## src/rtl/uart_transceiver.sv

```systemverilog
// Full-duplex UART: TX serialiser and oversampling RX deserialiser driven by one shared baud tick.
// Optional feature: define UART_LOOPBACK_EN to route the internal TX line into the RX path when loopback=1.
module uart_transceiver #(
  parameter int CLK_FREQ   = 50_000_000,
  parameter int BAUD       = 115_200,
  parameter int OVERSAMPLE = 16,
  parameter int DATA_BITS  = 8,
  parameter int PARITY     = 0,
  parameter int STOP_BITS  = 1
) (
  input  logic                 clk,
  input  logic                 rst_n,
  input  logic                 tx_start,
  input  logic [DATA_BITS-1:0] tx_data,
  output logic                 tx_busy,
  output logic                 txd,
  input  logic                 rxd,
  output logic                 rx_valid,
  output logic [DATA_BITS-1:0] rx_data,
  output logic                 rx_parity_err,
  output logic                 rx_frame_err,
  input  logic                 loopback
);

  localparam int DIV_RAW = CLK_FREQ / (BAUD * OVERSAMPLE);
  localparam int DIV     = (DIV_RAW < 1) ? 1 : DIV_RAW;
  localparam int DIV_W   = $clog2(DIV + 1);
  localparam int OS_W    = $clog2(OVERSAMPLE);
  localparam int MID     = OVERSAMPLE / 2;

  typedef enum logic [2:0] {TX_IDLE, TX_START, TX_DATA, TX_PARITY, TX_STOP} tx_state_t;
  typedef enum logic [2:0] {RX_IDLE, RX_START, RX_DATA, RX_PARITY, RX_STOP, RX_BREAK} rx_state_t;

  logic [DIV_W-1:0] div_cnt;
  logic             tick;

  tx_state_t              tx_state, tx_state_n;
  logic [DATA_BITS-1:0]   tx_shift, tx_shift_n;
  logic                   tx_par, tx_par_n;
  logic [OS_W-1:0]        tx_tick_cnt, tx_tick_n;
  logic [3:0]             tx_bit_cnt, tx_bit_n;
  logic                   tx_bit_end;
  logic                   tx_line;

  rx_state_t              rx_state, rx_state_n;
  logic                   rx_sync1, rx_sync2, rx_prev;
  logic                   rx_line;
  logic [OS_W-1:0]        rx_samp_cnt, rx_samp_n;
  logic [3:0]             rx_bit_cnt, rx_bit_n;
  logic [1:0]             rx_votes, rx_votes_n;
  logic [DATA_BITS-1:0]   rx_shift, rx_shift_n;
  logic                   rx_par_bit, rx_par_bit_n;
  logic                   rx_valid_n, rx_perr_n, rx_ferr_n;
  logic [DATA_BITS-1:0]   rx_data_n;
  logic                   rx_fall, samp_lo, samp_mid, samp_hi, rx_bit_end, rx_maj;

`ifdef UART_LOOPBACK_EN
  assign rx_line = loopback ? tx_line : rxd;
  assign txd     = loopback ? 1'b1 : tx_line;
`else
  logic unused_loopback;
  assign unused_loopback = loopback;
  assign rx_line = rxd;
  assign txd     = tx_line;
`endif

  assign tick = (div_cnt == DIV_W'(DIV - 1));

  // Handshake: tx_start is a request that is taken only in a cycle where tx_busy=0;
  // tx_data is captured in that cycle and tx_busy stays high until the frame is out.
  assign tx_busy    = (tx_state != TX_IDLE);
  assign tx_bit_end = tick && (tx_tick_cnt == OS_W'(OVERSAMPLE - 1));

  always_comb begin
    tx_state_n = tx_state;
    tx_shift_n = tx_shift;
    tx_par_n   = tx_par;
    tx_bit_n   = tx_bit_cnt;
    tx_tick_n  = tx_bit_end ? '0 : (tick ? tx_tick_cnt + OS_W'(1) : tx_tick_cnt);
    tx_line    = 1'b1;
    case (tx_state)
      TX_IDLE: begin
        tx_tick_n = '0;
        tx_bit_n  = '0;
        if (tx_start) begin
          tx_state_n = TX_START;
          tx_shift_n = tx_data;
          tx_par_n   = (PARITY == 2) ? ~(^tx_data) : ^tx_data;
        end
      end
      TX_START: begin
        tx_line = 1'b0;
        if (tx_bit_end) tx_state_n = TX_DATA;
      end
      TX_DATA: begin
        tx_line = tx_shift[0];
        if (tx_bit_end) begin
          tx_shift_n = tx_shift >> 1;
          if (tx_bit_cnt == 4'(DATA_BITS - 1)) begin
            tx_bit_n   = '0;
            tx_state_n = (PARITY != 0) ? TX_PARITY : TX_STOP;
          end else begin
            tx_bit_n = tx_bit_cnt + 4'd1;
          end
        end
      end
      TX_PARITY: begin
        tx_line = tx_par;
        if (tx_bit_end) tx_state_n = TX_STOP;
      end
      TX_STOP: begin
        if (tx_bit_end) begin
          if (tx_bit_cnt == 4'(STOP_BITS - 1)) tx_state_n = TX_IDLE;
          else tx_bit_n = tx_bit_cnt + 4'd1;
        end
      end
      default: tx_state_n = TX_IDLE;
    endcase
  end

  // Samples are taken on ticks counted from the synchronised start edge.
  assign rx_fall    = rx_prev & ~rx_sync2;
  assign samp_lo    = tick && (rx_samp_cnt == OS_W'(MID - 1));
  assign samp_mid   = tick && (rx_samp_cnt == OS_W'(MID));
  assign samp_hi    = tick && (rx_samp_cnt == OS_W'(MID + 1));
  assign rx_bit_end = tick && (rx_samp_cnt == OS_W'(OVERSAMPLE - 1));
  assign rx_maj     = (rx_votes[0] & rx_votes[1]) | (rx_votes[0] & rx_sync2) |
                      (rx_votes[1] & rx_sync2);

  always_comb begin
    rx_state_n   = rx_state;
    rx_samp_n    = rx_bit_end ? '0 : (tick ? rx_samp_cnt + OS_W'(1) : rx_samp_cnt);
    rx_bit_n     = rx_bit_cnt;
    rx_votes_n   = rx_votes;
    rx_shift_n   = rx_shift;
    rx_par_bit_n = rx_par_bit;
    rx_valid_n   = 1'b0;
    rx_data_n    = rx_data;
    rx_perr_n    = rx_parity_err;
    rx_ferr_n    = rx_frame_err;
    if (samp_lo)  rx_votes_n[0] = rx_sync2;
    if (samp_mid) rx_votes_n[1] = rx_sync2;
    case (rx_state)
      RX_IDLE: begin
        rx_samp_n = '0;
        rx_bit_n  = '0;
        if (rx_fall) rx_state_n = RX_START;
      end
      RX_START: begin
        if (samp_mid && rx_sync2) rx_state_n = RX_IDLE;
        else if (rx_bit_end)      rx_state_n = RX_DATA;
      end
      RX_DATA: begin
        if (samp_hi) rx_shift_n = {rx_maj, rx_shift[DATA_BITS-1:1]};
        if (rx_bit_end) begin
          if (rx_bit_cnt == 4'(DATA_BITS - 1)) begin
            rx_bit_n   = '0;
            rx_state_n = (PARITY != 0) ? RX_PARITY : RX_STOP;
          end else begin
            rx_bit_n = rx_bit_cnt + 4'd1;
          end
        end
      end
      RX_PARITY: begin
        if (samp_hi)    rx_par_bit_n = rx_maj;
        if (rx_bit_end) rx_state_n   = RX_STOP;
      end
      RX_STOP: begin
        if (samp_hi) begin
          rx_valid_n = 1'b1;
          rx_data_n  = rx_shift;
          rx_perr_n  = (PARITY != 0) && (rx_par_bit ^ (^rx_shift) ^ (PARITY == 2));
          rx_ferr_n  = ~rx_maj;
          rx_state_n = rx_maj ? RX_IDLE : RX_BREAK;
        end
      end
      RX_BREAK: begin
        rx_samp_n = '0;
        if (rx_sync2) rx_state_n = RX_IDLE;
      end
      default: rx_state_n = RX_IDLE;
    endcase
  end

  always_ff @(posedge clk or negedge rst_n) begin
    if (!rst_n) begin
      div_cnt       <= '0;
      tx_state      <= TX_IDLE;
      tx_shift      <= '0;
      tx_par        <= 1'b0;
      tx_tick_cnt   <= '0;
      tx_bit_cnt    <= '0;
      rx_sync1      <= 1'b1;
      rx_sync2      <= 1'b1;
      rx_prev       <= 1'b1;
      rx_state      <= RX_IDLE;
      rx_samp_cnt   <= '0;
      rx_bit_cnt    <= '0;
      rx_votes      <= '0;
      rx_shift      <= '0;
      rx_par_bit    <= 1'b0;
      rx_valid      <= 1'b0;
      rx_data       <= '0;
      rx_parity_err <= 1'b0;
      rx_frame_err  <= 1'b0;
    end else begin
      div_cnt       <= tick ? '0 : div_cnt + DIV_W'(1);
      tx_state      <= tx_state_n;
      tx_shift      <= tx_shift_n;
      tx_par        <= tx_par_n;
      tx_tick_cnt   <= tx_tick_n;
      tx_bit_cnt    <= tx_bit_n;
      rx_sync1      <= rx_line;
      rx_sync2      <= rx_sync1;
      rx_prev       <= rx_sync2;
      rx_state      <= rx_state_n;
      rx_samp_cnt   <= rx_samp_n;
      rx_bit_cnt    <= rx_bit_n;
      rx_votes      <= rx_votes_n;
      rx_shift      <= rx_shift_n;
      rx_par_bit    <= rx_par_bit_n;
      rx_valid      <= rx_valid_n;
      rx_data       <= rx_data_n;
      rx_parity_err <= rx_perr_n;
      rx_frame_err  <= rx_ferr_n;
    end
  end

endmodule

```

## config.mk

```make
export PLATFORM = ihp-sg13g2
export DESIGN_NAME = uart_transceiver
export DESIGN_NICKNAME = d
export VERILOG_FILES = /design/src/rtl/uart_transceiver.sv
export SDC_FILE = /design/constraint.sdc
export NUM_CORES = 1
export LEC_CHECK = 0
export ABC_AREA = 1
export BUFFER_PORTS_ARGS = -buffer_cell sg13g2_buf_2
export CAP_MARGIN = 10
export CORE_MARGIN = 18
export CORE_UTILIZATION = 35
export CTS_CLUSTER_DIAMETER = 30
export DETAILED_ROUTE_END_ITERATION = 16
export GPL_TIMING_DRIVEN = 0
export PLACE_DENSITY = 0.6
export SLEW_MARGIN = 20
export SYNTH_ARGS = -nofsm -noshare
export SYNTH_HDL_FRONTEND = slang
export SYNTH_SLANG_ARGS = --single-unit
```

## constraint.sdc

```tcl
create_clock -name clk -period 2.1 [get_ports clk]
set_input_delay 0.21 -clock clk [delete_from_list [all_inputs] [get_ports clk]]
set_output_delay 0.21 -clock clk [all_outputs]
set_load 0.01 [all_outputs]
```

==> results of run 1 <==
==> critical path: cells and delay by family (launching register included) <==
kind / cells / cell delay [ps]
flops: 1 / 210
compound gates: 1 / 110
buf+inv: 3 / 370
simple gates: 3 / 410
==> state kept, by name, indices dropped and copies added, names as in the netlist <==
name / flops
rx_data: 8
rx_shift: 8
tx_shift: 8
div_cnt: 5
rx_bit_cnt: 4
rx_samp_cnt: 4
tx_bit_cnt: 4
tx_tick_cnt: 4
rx_state: 3
tx_state: 3
rx_votes: 2
rx_frame_err: 1
rx_prev: 1
rx_sync1: 1
rx_sync2: 1
rx_valid: 1
tx_par: 1
==> cell type report <==
type	count	area, sq um
repair buffers	38	327
tie cells	1	7.26
multi-input cells	210	1860
flip-flops and latches	59	2890
clock buffers	17	392
fillers	872	8210
plain buffers	6	70.8
clock inverters	5	27.2
inverters	41	225
==> power by group through the flow <==
stage	sequential [mW]	clock (mW)	combinational [mW]
6_report	1.82	0.899	0.640
5_1_grt	1.83	0.975	0.731
4_1_cts	1.82	0.920	0.640
3_5_place_dp	1.83	0	0.640
3_3_place_gp	1.83	0	0.609
2_1_floorplan	1.81	0	0.486
==> routing by layer <==
metal | up-vias | wire length [um] | global-route usage [%]
Metal4 | 0 | 174 | 0
Metal3 | 29 | 3480 | 8.05
Metal1 | 1185 | - | -
Metal5 | - | 0 | 0
Metal2 | 947 | 3900 | 10.8
==> kinds of logic (layout without fill, tap and decap cells) <==
| group | after synthesis | in the layout | synth area share [%] |
|---|---|---|---|
| compound gates | 64 | 64 | 11.8 |
| xor+xnor | 8 | 8 | 2.30 |
| buf+inv | 47 | 107 | 5.85 |
| flops | 59 | 59 | 57.2 |
| mux | 2 | 2 | 0.718 |
| other cells | 1 | 1 | 0.144 |
| simple gates | 136 | 136 | 21.9 |
==> repair_timing <==
action                    CTS  global route
hold endpoints to repair    1             0
hold buffers                1             0
gates resized for setup     0             0
==> final timing paths <==
path / start / endpoint / slack (ps) / cells past startpoint
setup / recovery: tx_state[0] / txd / 470 / 7
hold / removal: tx_data[7] / tx_shift[7] / 80 / 3
setup reg to reg: div_cnt[0] / tx_shift[6] / 520 / 11
hold reg to reg: rx_sync1 / rx_sync2 / 190 / 0
max in group asynchronous: rst_n / rx_data[0] / 1260 / 4
min in group asynchronous: rst_n / rx_shift[6] / 220 / 2
==> layout by cell type (no fill, tap or decap), drive strengths merged <==
cell,count
o21ai,45
nor3,12
nor4,1
nor2,23
dlygate4sd3,1
nor2b,3
a21oi,16
nand3,10
a21o,1
nand4,1
nand3b,1
tielo,1
dfrbpq,59
mux2,2
xor2,2
nand2b,13
a221oi,1
buf,60
nand2,70
a22oi,1
inv,46
and2,2
xnor2,6
==> through the flow <==
stage | std cells | util, %
6_report | 377 | 41.4
5_1_grt | 377 | 41.4
4_1_cts | 377 | 41.4
3_5_place_dp | 354 | 38.3
3_3_place_gp | 340 | 37.6
2_1_floorplan | 317 | -
==> results.tsv, run 1 <==
stage	metric	value	unit
outcome	status	complete, but fails checks	
outcome	violations in the final reports	max-fanout violations	
timing	Slew headroom	90.5	%
placement	DP HPWL	5680	um
timing	Setup-failing EPs final	0	
pwr	Sw Ratio	23.6	%
worst_setup_path	Worst EP arrival	1420	ps
timing	Worst Clk Skew	3.92	ps
placement	pre-CTS WS	516	ps
synth	area leader, netlist	dfrbpq_1	
placement	routability cong.	0.513	
cts	CTS Buf Count	17	
pwr	Seq pwr share	54.1	%
worst_setup_path	max incr delay on CP	210	ps
timing	fin crit share	77.7	%
worst_setup_path	Setup crit start kind	flip-flop	
detailed_routing	vias per inst	5.73	
synth	Synth Net Count	330	
synth	Post-Syn Instances	317	
detailed_routing	routed via count	2161	
detailed_routing	drt drc	0	
floorplan	# Taps	0	
timing	FMAX	613	MHz
global_route	initial antenna violation count	0	
finish	Layout Nets	387	
finish	layout cell share with drive strength beyond 1	14.6	%
synth	Synth top area share	57.2	%
worst_setup_path	most used cell, CP	buf_1	
detailed_routing	drt initial violations	82	
pwr	Comb pwr share	19.1	%
worst_setup_path	critical path's slowest cell	dfrbpq_1	
pwr	Clk pwr share	26.8	%
synth	sequential cell area fraction in the yosys report	57.2	%
timing	RSZ-0062 raised after global routing	false	
floorplan	CORE AREA	0.0140	sq mm
pwr	Leak	541	nW
cts	Worst-Skew Late Latency	330	ps
finish	Diodes inserted	0	
global_route	GR Util All Layers	4.64	%
synth	Avg Inst Size Synth	15.9	sq um
floorplan	Rows	31	
global_route	global-route wire length before repair	12600	um
pwr	internal power	2.56	mW
cts	Setup Fix Bufs, Post-CTS	0	
cts	CTS tree	done	
pwr	Pwr Total	3.35	mW
worst_setup_path	critical-path maximum fanout	8	
cts	Max Root-Sink Buffers	2	
detailed_routing	drt wl/cell	20.0	um
floorplan	Initial Utilization	36.1	%
worst_setup_path	critical path type	flip-flop to output port	
floorplan	Die Ht	156	um
timing	Least-Margin Pin Slew	239	ps
placement	Post-DP Area	0.00536	sq mm
synth	#FFs+latches synth	59	
pwr	Power Density	579	mW/mm^2
synth	synthesized area	0.00505	sq mm
synth	most area-consuming cells after synthesis	dfrbpq_1 (57%), nand2_1 (9.2%), o21ai_1 (8.1%), inv_1 (4.3%), nor2_1 (3.0%)	
timing	max-fanout violation count	1	
detailed_routing	DR pass1 iterations	4	
global_route	pin count of the biggest net entering global routing	17	
synth	yosys warns	1	
cts	Clock Sinks	59	
timing	worst hold slack	82.9	ps
synth	Main synth FF type	dfrbpq_1	
finish	final instance area	0.00580	sq mm
timing	Setup TNS Final	0	ps
timing	post-layout min period	1630	ps
timing	Final Max Tran Viols	0	
cts	Clock Tree Root	buf_4	
detailed_routing	Routed Antenna Nets	0	
worst_setup_path	WP data required	1890	ps
floorplan	Die Area	0.0244	sq mm
flow_run	max cap viols	0	
pwr	worst vdd ir	0.00639	V
floorplan	# IOs	26	
worst_setup_path	critical path endpoint category	output port	
cts	H-tree depth	4	
global_route	vias in the first global route	2286	
detailed_routing	Routed Wire Length	7550	um
pwr	sw power	790	uW
global_route	Overflow after GRT	0	
floorplan	Chip Width	156	um
timing	Fin. Hold Viols	0	
synth	post-synth cell types	30	
timing	Setup WS post-layout	469	ps
placement	IO Port Bufs	23	
worst_setup_path	crit path cell chain	nor2_1, nand2_2, buf_1, buf_1, o21ai_1, nand2_1, buf_2	
synth	count leader, synth	nand2_1	
finish	Area growth syn-to-layout	14.8	%
synth	Post-synth top cells	nand2_1 (64), dfrbpq_1 (59), o21ai_1 (45), inv_1 (40), nor2_1 (21)	
cts	Worst-path clk slew	30	ps
hold_path	class of the worst hold path	input port to flip-flop	
Note: power is estimated with default switching activity, not from simulation.
==> inputs of run 2 (changes only) <==
--- a/config.mk
+++ b/config.mk
@@ -5,7 +5,7 @@
 export SDC_FILE = /design/constraint.sdc
 export NUM_CORES = 1
 export LEC_CHECK = 0
-export ABC_AREA = 1
+export ABC_AREA = 0
 export BUFFER_PORTS_ARGS = -buffer_cell sg13g2_buf_2
 export CAP_MARGIN = 10
 export CORE_MARGIN = 18
@@ -13,7 +13,7 @@
 export CTS_CLUSTER_DIAMETER = 30
 export DETAILED_ROUTE_END_ITERATION = 16
 export GPL_TIMING_DRIVEN = 0
-export PLACE_DENSITY = 0.6
+export PLACE_DENSITY = 0.61
 export SLEW_MARGIN = 20
 export SYNTH_ARGS = -nofsm -noshare
 export SYNTH_HDL_FRONTEND = slang
==> constraint.sdc (replaced) <==
create_clock -name clk -period 1.3 [get_ports clk]
set_input_delay 0.13 -clock clk [delete_from_list [all_inputs] [get_ports clk]]
set_output_delay 0.13 -clock clk [all_outputs]
set_load 0.01 [all_outputs]
==> run 2 against run 1 <==
The run still ends with max-fanout violations unresolved. Via count up 2.7%. Power up 20%. Sequential share of layout area down 4.6 points. Design area up 10%. Critical path depth unchanged. Clock-buffer cell count unchanged. Clock skew up 4.8 ps. Final cell count down 0.80%. Sequential power up 35%. Utilization up 1.3 points. Non-clock buffer count up 29. Global-route usage about the same. Critical endpoint unchanged. Highest routed layer unchanged.
==> results.tsv, run 2 <==
stage	metric	value	unit	change
worst_setup_path	critical path depth	7		unchanged
timing	Least-Margin Pin Slew	375	ps	+136 ps
timing	Fin. Hold Viols	0		unchanged
worst_setup_path	critical-path maximum fanout	8		unchanged
worst_setup_path	critical path's slowest cell	dfrbpq_2		
timing	max-fanout violation count	1		unchanged
hold_path	class of the worst hold path	input port to flip-flop		
finish	sequential standard cell area	0.00290	sq mm	+0.31%
finish	final non-filler cell total	374		-0.80%
worst_setup_path	critical path's top delay family	buffers and inverters		
synth	area leader, netlist	dfrbpq_1		
finish	multi-input logic area	0.00230	sq mm	+24%
synth	Avg Inst Size Synth	18.5	sq um	+16%
finish	Layout Nets	384		-0.78%
worst_setup_path	Setup crit start kind	flip-flop		
global_route	global-route wire length before repair	13600	um	+7.6%
worst_setup_path	reg2reg path depth	6		-5
worst_setup_path	Worst EP arrival	1080	ps	-340 ps
placement	routability cong.	0.484		-5.7%
timing	Final Max Tran Viols	0		unchanged
detailed_routing	DR pass1 iterations	4		unchanged
finish	Diodes inserted	0		unchanged
timing	FMAX	826	MHz	
synth	sequential cell area fraction in the yosys report	53.6	%	-3.6 points
synth	Post-synth top cells	dfrbpq_1 (59), mux2_1 (32), nand2_1 (23), o21ai_1 (23), nor2_1 (20)		
detailed_routing	drt wl/cell	22.2	um	+11%
synth	post-synth cell types	32		+6.7%
detailed_routing	drt drc	0		unchanged
synth	Synth top area share	53.6	%	-3.6 points
cts	H-tree depth	4		unchanged
timing	fin crit share	93.2	%	
pwr	Seq pwr share	61.2	%	+7.1 points
worst_setup_path	critical path type	flip-flop to output port		
cts	CTS Buf Count	17		unchanged
timing	Slew headroom	85.1	%	-5.4 points
pwr	Sw Ratio	14.5	%	-9.0 points
worst_setup_path	max incr delay on CP	200	ps	about the same
cts	Worst-path clk slew	30	ps	about the same
pwr	Leak	571	nW	+5.5%
worst_setup_path	WP data required	1170	ps	-720 ps
synth	count leader, synth	dfrbpq_1		
cts	Clock Tree Root	buf_4		
finish	registers with the most flip-flops	rx_data: 8 flops, rx_shift: 8 flops, tx_shift: 8 flops		
timing	Worst Clk Skew	8.75	ps	+4.82 ps
detailed_routing	Routed Wire Length	8300	um	+9.9%
detailed_routing	drt initial violations	35		-57%
finish	most frequent cells in the layout	dfrbpq_1 (54), buf_1 (38), mux2_1 (32)		
timing	Setup TNS Final	0	ps	unchanged
hold_path	Hold Startpoint	tx_start		
global_route	vias in the first global route	2302		+0.70%
cts	Worst-Skew Late Latency	330	ps	about the same
floorplan	# IOs	26		unchanged
flow_run	max cap viols	0		unchanged
floorplan	# Taps	0		unchanged
timing	post-layout min period	1210	ps	
worst_setup_path	crit path cell chain	buf_8, buf_8, buf_8, inv_4, nor3_2, o21ai_1, buf_2		
outcome	violations in the final reports	max-fanout violations		
global_route	initial antenna violation count	0		unchanged
cts	Clock Sinks	59		unchanged
worst_setup_path	critical path endpoint category	output port		
floorplan	CORE AREA	0.0150	sq mm	+7.0%
synth	Synth Net Count	304		-7.9%
synth	Post-Syn Instances	291		-8.2%
pwr	sw power	583	uW	-26%
global_route	GR Util All Layers	4.63	%	-0.0071 points
detailed_routing	vias per inst	5.93		+3.5%
hold_path	hold depth	4		+1
finish	layout cell share with drive strength beyond 1	17.4	%	+2.8 points
worst_setup_path	RR Startpoint	div_cnt[2]		
placement	IO Port Bufs	23		unchanged
finish	Area growth syn-to-layout	18.7	%	
pwr	Power Density	627	mW/mm^2	+8.3%
pwr	internal power	3.43	mW	+34%
floorplan	Rows	32		+3.2%
worst_setup_path	most used cell, CP	buf_8		
cts	Max Root-Sink Buffers	2		unchanged
floorplan	Chip Width	160	um	+2.6%
finish	number of fill cells	906		+3.9%
pwr	worst vdd ir	0.0108	V	+69%
floorplan	Initial Utilization	36.0	%	-0.069 points
global_route	Overflow after GRT	0		unchanged
cts	CTS tree	done		
synth	Main synth FF type	dfrbpq_1		
floorplan	Die Area	0.0256	sq mm	+5.2%
timing	Setup WS post-layout	88.9	ps	-380 ps
detailed_routing	routed via count	2219		+2.7%
worst_setup_path	WP buf/inv	5		+2
synth	#FFs+latches synth	59		unchanged
outcome	status	complete, but fails checks		
pwr	Comb pwr share	2.8	%	-16 points
pwr	Pwr Total	4.01	mW	+20%
pwr	Clk pwr share	36.0	%	+9.2 points
placement	pre-CTS WS	-380	ps	-896 ps
timing	Setup-failing EPs final	0		unchanged
synth	synthesized area	0.00539	sq mm	+6.8%
global_route	pin count of the biggest net entering global routing	17		unchanged
worst_setup_path	crit path launch	tx_state[1]		
detailed_routing	Routed Antenna Nets	0		unchanged
synth	yosys warns	1		unchanged
synth	most area-consuming cells after synthesis	dfrbpq_1 (54%), mux2_1 (11%), o21ai_1 (3.9%), xnor2_1 (3.5%), nand2_1 (3.1%)		
placement	DP HPWL	5910	um	+4.0%
placement	Placed Cells	330		-6.8%
floorplan	Die Ht	160	um	+2.6%
finish	commonest non-fill, non-tap cell in the layout	dfrbpq_1		
[run 2: final timing paths]
path | end | slack, ps
worst min register to register | rx_sync2 | 200
worst max register to register | rx_bit_cnt[2] | 100
worst min-delay path | tx_shift[7] | 70
max in group asynchronous | div_cnt[0] | 570
min in group asynchronous | rx_valid | 170
worst max-delay path | txd | 90
[run 2: worst reg2reg max path: stages, from the launching register on]
cell and delay [ps]:
dfrbpq_2 200, nand2b_2 140, buf_1 100, nor4_2 200, nand4_1 170, and3_1 130, or3_1 130
[run 2: power by group through the flow]
stage	logic, mW	clock network (mW)	registers, mW
floorplan	0.0556	0	2.48
global placement	0.100	0	2.48
detailed placement	0.109	0	2.48
CTS	0.112	1.47	2.45
global route	0.125	1.55	2.46
finish	0.111	1.44	2.46
[run 2: cells by family (layout without fill, tap and decap cells)]
family                 Yosys count  after routing  share of synthesized area, %
other                            1              1                         0.135
buffers and inverters           27            110                          4.14
flip-flops                      59             59                          53.6
AO/OA/AOI/OAI                   46             46                          8.31
XOR/XNOR                        17             17                          4.58
AND/OR/NAND/NOR                109            109                          18.5
multiplexers                    32             32                          10.8
[run 2: routing by layer]
layer   track usage, %  vias up  part of all wire, %  wire (um)
Metal4               0        0                 0.87         72
Metal1               -     1221                    -          -
Metal2            11.9      974                   56       4630
Metal3            7.23       24                   43       3610
Metal5               0        -                    0          0
[run 2: what timing repair did]
action	CTS	global route
hold buffers	1	0
endpoints found under the hold margin	1	0
pin swaps	5	7
setup endpoints to repair	34	24
resized for setup	11	11
setup buffers	9	14
[run 2: per-stage QoR]
stage | hold WS [ps] | util, % | cell area, sq um
after floorplan | 181 | - | 5390
after global placement | 186 | 37.4 | 5600
after detailed placement | 192 | 38.2 | 5720
after CTS | 61.4 | 41.9 | 6280
after global routing | 55.4 | 42.7 | 6400
final | 70.9 | 42.7 | 6400
[run 2: cell type report]
type                    count  area share (%)
inverters                  15            1.36
tie cells                   1           0.113
flip-flops and latches     59            45.3
clock inverters             5           0.425
clock buffers              17            6.12
repair buffers             62            8.59
multi-input cells         204            36.0
plain buffers              11            2.13
==> inputs of run 3 (changes only) <==
--- a/config.mk
+++ b/config.mk
@@ -8,6 +8,7 @@
 export ABC_AREA = 0
 export BUFFER_PORTS_ARGS = -buffer_cell sg13g2_buf_2
 export CAP_MARGIN = 10
+export CORE_ASPECT_RATIO = 2
 export CORE_MARGIN = 18
 export CORE_UTILIZATION = 35
 export CTS_CLUSTER_DIAMETER = 30
==> run 3 against run 2 <==
Flip-flop and latch count is the same. Via count up 2.4%. Fmax is 0.62% lower. Sequential share of layout area shrank 2.2 points. Register-to-register slack about the same. Hold slack better by 34 ps. Final cell count is 2.7% lower. Power rose by 27%. Highest routed layer unchanged. Clock skew shrank 3.4 ps. The run still ends with max-fanout violations unresolved. Sequential power barely moved. Die area increased by 2.1%. First-iteration DRC count grew to 3.1 times the previous value.
==> results.tsv, run 3 (synthesized netlist as in run 2, its figures left out) <==
stage	metric	value	unit	change
worst_setup_path	WP data required	1170	ps	about the same
pwr	worst vdd ir	0.00795	V	-26%
worst_setup_path	most used cell, CP	buf_8		
worst_setup_path	critical-path maximum fanout	8		unchanged
placement	Post-DP Area	0.00572	sq mm	+0.13%
timing	FMAX	821	MHz	-0.62%
cts	Clock Tree Root	buf_8		
floorplan	Chip Width	124	um	-23%
finish	most frequent cells in the layout	dfrbpq_1 (56), mux2_1 (32), buf_2 (27)		
worst_setup_path	critical path type	flip-flop to output port		
outcome	status	complete, but fails checks		
timing	post-layout min period	1220	ps	+7.53 ps
detailed_routing	DR pass1 iterations	4		unchanged
finish	Layout Nets	374		-2.6%
worst_setup_path	critical path endpoint category	output port		
pwr	Clk pwr share	49.6	%	+14 points
worst_setup_path	crit path cell chain	buf_4, buf_8, buf_8, buf_16, inv_4, nor3_2, o21ai_1, buf_2		
finish	sequential standard cell area	0.00290	sq mm	-0.13%
finish	multi-input logic area	0.00230	sq mm	+0.16%
cts	Worst-Skew Late Latency	290	ps	-40 ps
worst_setup_path	Worst EP arrival	1090	ps	about the same
pwr	Leak	577	nW	+1.1%
timing	Fin. Hold Viols	0		unchanged
finish	registers with the most flip-flops	rx_data: 8 flops, rx_shift: 8 flops, tx_shift: 8 flops		
detailed_routing	Routed Wire Length	9120	um	+9.9%
global_route	Overflow after GRT	0		unchanged
finish	number of fill cells	893		-1.4%
timing	Worst Clk Skew	5.30	ps	-3.45 ps
floorplan	# Taps	0		unchanged
finish	commonest non-fill, non-tap cell in the layout	dfrbpq_1		
finish	layout cell share with drive strength beyond 1	18.1	%	+0.75 points
placement	DP HPWL	6590	um	+12%
pwr	Power Density	759	mW/mm^2	+21%
global_route	busiest grt layer	Metal2		
floorplan	CORE AREA	0.0152	sq mm	+1.4%
floorplan	Die Ht	212	um	+32%
pwr	Seq pwr share	48.2	%	-13 points
detailed_routing	drt wl/cell	25.1	um	+13%
pwr	sw power	756	uW	+30%
pwr	Comb pwr share	2.2	%	-0.6 points
pwr	internal power	4.34	mW	+27%
global_route	initial antenna violation count	0		unchanged
global_route	Metal2 Resource Use GR	14.2	%	+2.4 points
floorplan	# IOs	26		unchanged
worst_setup_path	critical path's top delay family	buffers and inverters		
worst_setup_path	Setup crit start kind	flip-flop		
outcome	violations in the final reports	max-fanout violations		
pwr	Sw Ratio	14.8	%	+0.28 points
detailed_routing	Metal4 WL	191	um	+170%
timing	fin crit share	93.7	%	+0.58 points
finish	final instance area	0.00672	sq mm	+5.0%
cts	CTS Buf Count	17		unchanged
cts	CTS tree	done		
global_route	global routing usage on Metal4	0	%	unchanged
detailed_routing	Metal3 WL	3490	um	-3.1%
placement	routability cong.	0.496		+2.5%
floorplan	Rows	46		+44%
finish	Area growth syn-to-layout	24.6	%	
detailed_routing	vias per inst	6.24		+5.2%
cts	Worst-path clk slew	30	ps	about the same
detailed_routing	routed via count	2272		+2.4%
worst_setup_path	critical path's slowest cell	dfrbpq_1		
hold_path	class of the worst hold path	input port to flip-flop		
cts	H-tree depth	4		unchanged
worst_setup_path	max incr delay on CP	170	ps	-30 ps
detailed_routing	length of routed wiring on Metal2	5440	um	+18%
global_route	global-route wire length before repair	14400	um	+6.0%
cts	Max Root-Sink Buffers	2		unchanged
timing	Setup TNS Final	0	ps	unchanged
floorplan	Die Area	0.0262	sq mm	+2.1%
global_route	pin count of the biggest net entering global routing	17		unchanged
cts	Clock Sinks	59		unchanged
global_route	vias in the first global route	2235		-2.9%
detailed_routing	drt drc	0		unchanged
timing	RSZ-0062 raised after global routing	false		
timing	Slew headroom	89.8	%	+4.7 points
timing	Least-Margin Pin Slew	256	ps	-119 ps
worst_setup_path	WP buf/inv	6		+1
floorplan	Initial Utilization	35.5	%	-0.50 points
finish	Diodes inserted	0		unchanged
detailed_routing	drt initial violations	110		+210%
global_route	Metal3 Use GR	6.75	%	-0.47 points
detailed_routing	Routed Antenna Nets	0		unchanged
global_route	GR Util All Layers	5.00	%	+0.37 points
timing	Final Max Tran Viols	0		unchanged
flow_run	max cap viols	0		unchanged
timing	Setup-failing EPs final	0		unchanged
timing	max-fanout violation count	1		unchanged
placement	IO Port Bufs	23		unchanged
run 3: changes by cell type in the layout (fill, tap and decap cells not counted), sizes merged:
cell  before  now
buf       89   79
run 3: path summary, 6_finish.rpt:
check / endpoint / startpoint / cells past startpoint / slack (ps)
worst max-delay path: txd / tx_state[1] / 8 / 80
worst min-delay path: tx_shift[7] / tx_start / 4 / 100
worst max register to register: tx_shift[2] / div_cnt[3] / 7 / 90
worst min register to register: rx_sync2 / rx_sync1 / 0 / 200
max in group asynchronous: rx_shift[1] / rst_n / 5 / 430
min in group asynchronous: rx_bit_cnt[3] / rst_n / 2 / 160
run 3: layer usage:
layer | vias up | share of wire [%]
Metal5 | - | 0
Metal2 | 1022 | 60
Metal4 | 0 | 2.1
Metal1 | 1200 | -
Metal3 | 50 | 38
run 3: area by class of cell:
| cell class | instances | area share [%] |
|---|---|---|
| Buffer | 12 | 2.24 |
| Clock buffer | 17 | 11.2 |
| Clock inverter | 5 | 0.405 |
| Inverter | 15 | 1.30 |
| Multi-Input combinational cell | 204 | 34.3 |
| Sequential cell | 59 | 43.1 |
| Tie cell | 1 | 0.108 |
| Timing Repair Buffer | 51 | 7.37 |
run 3: power groups by stage:
stage	registers [mW]	logic [mW]	clock network, mW
finish	2.46	0.111	2.53
global route	2.46	0.123	2.65
CTS	2.46	0.113	2.57
detailed placement	2.48	0.110	0
global placement	2.48	0.101	0
floorplan	2.48	0.0556	0
run 3: stage by stage:
step	setup slack [ps]	utilization, %	power, mW	instances	hold WS (ps)
3_3_place_gp	-117	36.9	2.58	314	191
2_1_floorplan	97.8	-	2.53	291	181
6_report	81.3	44.2	5.10	364	105
3_5_place_dp	-321	37.7	2.59	331	193
5_1_grt	11.2	44.2	5.24	364	106
4_1_cts	14.7	43.5	5.14	358	85.4
run 3: timing repair:
item	4_1_cts	5_1_grt
hold buffers	1	0
gates resized for setup	11	9
pin swaps	4	4
setup buffers	4	6
gates cloned	0	0
endpoints found under the setup margin	31	24
endpoints found under the hold margin	1	0
run 3: tightest hold or removal path: cells and delay by family:
family,cells,cell delay [ps]
buffers and inverters,1,60
AO/OA/AOI/OAI,2,130
AND/OR/NAND/NOR,1,40
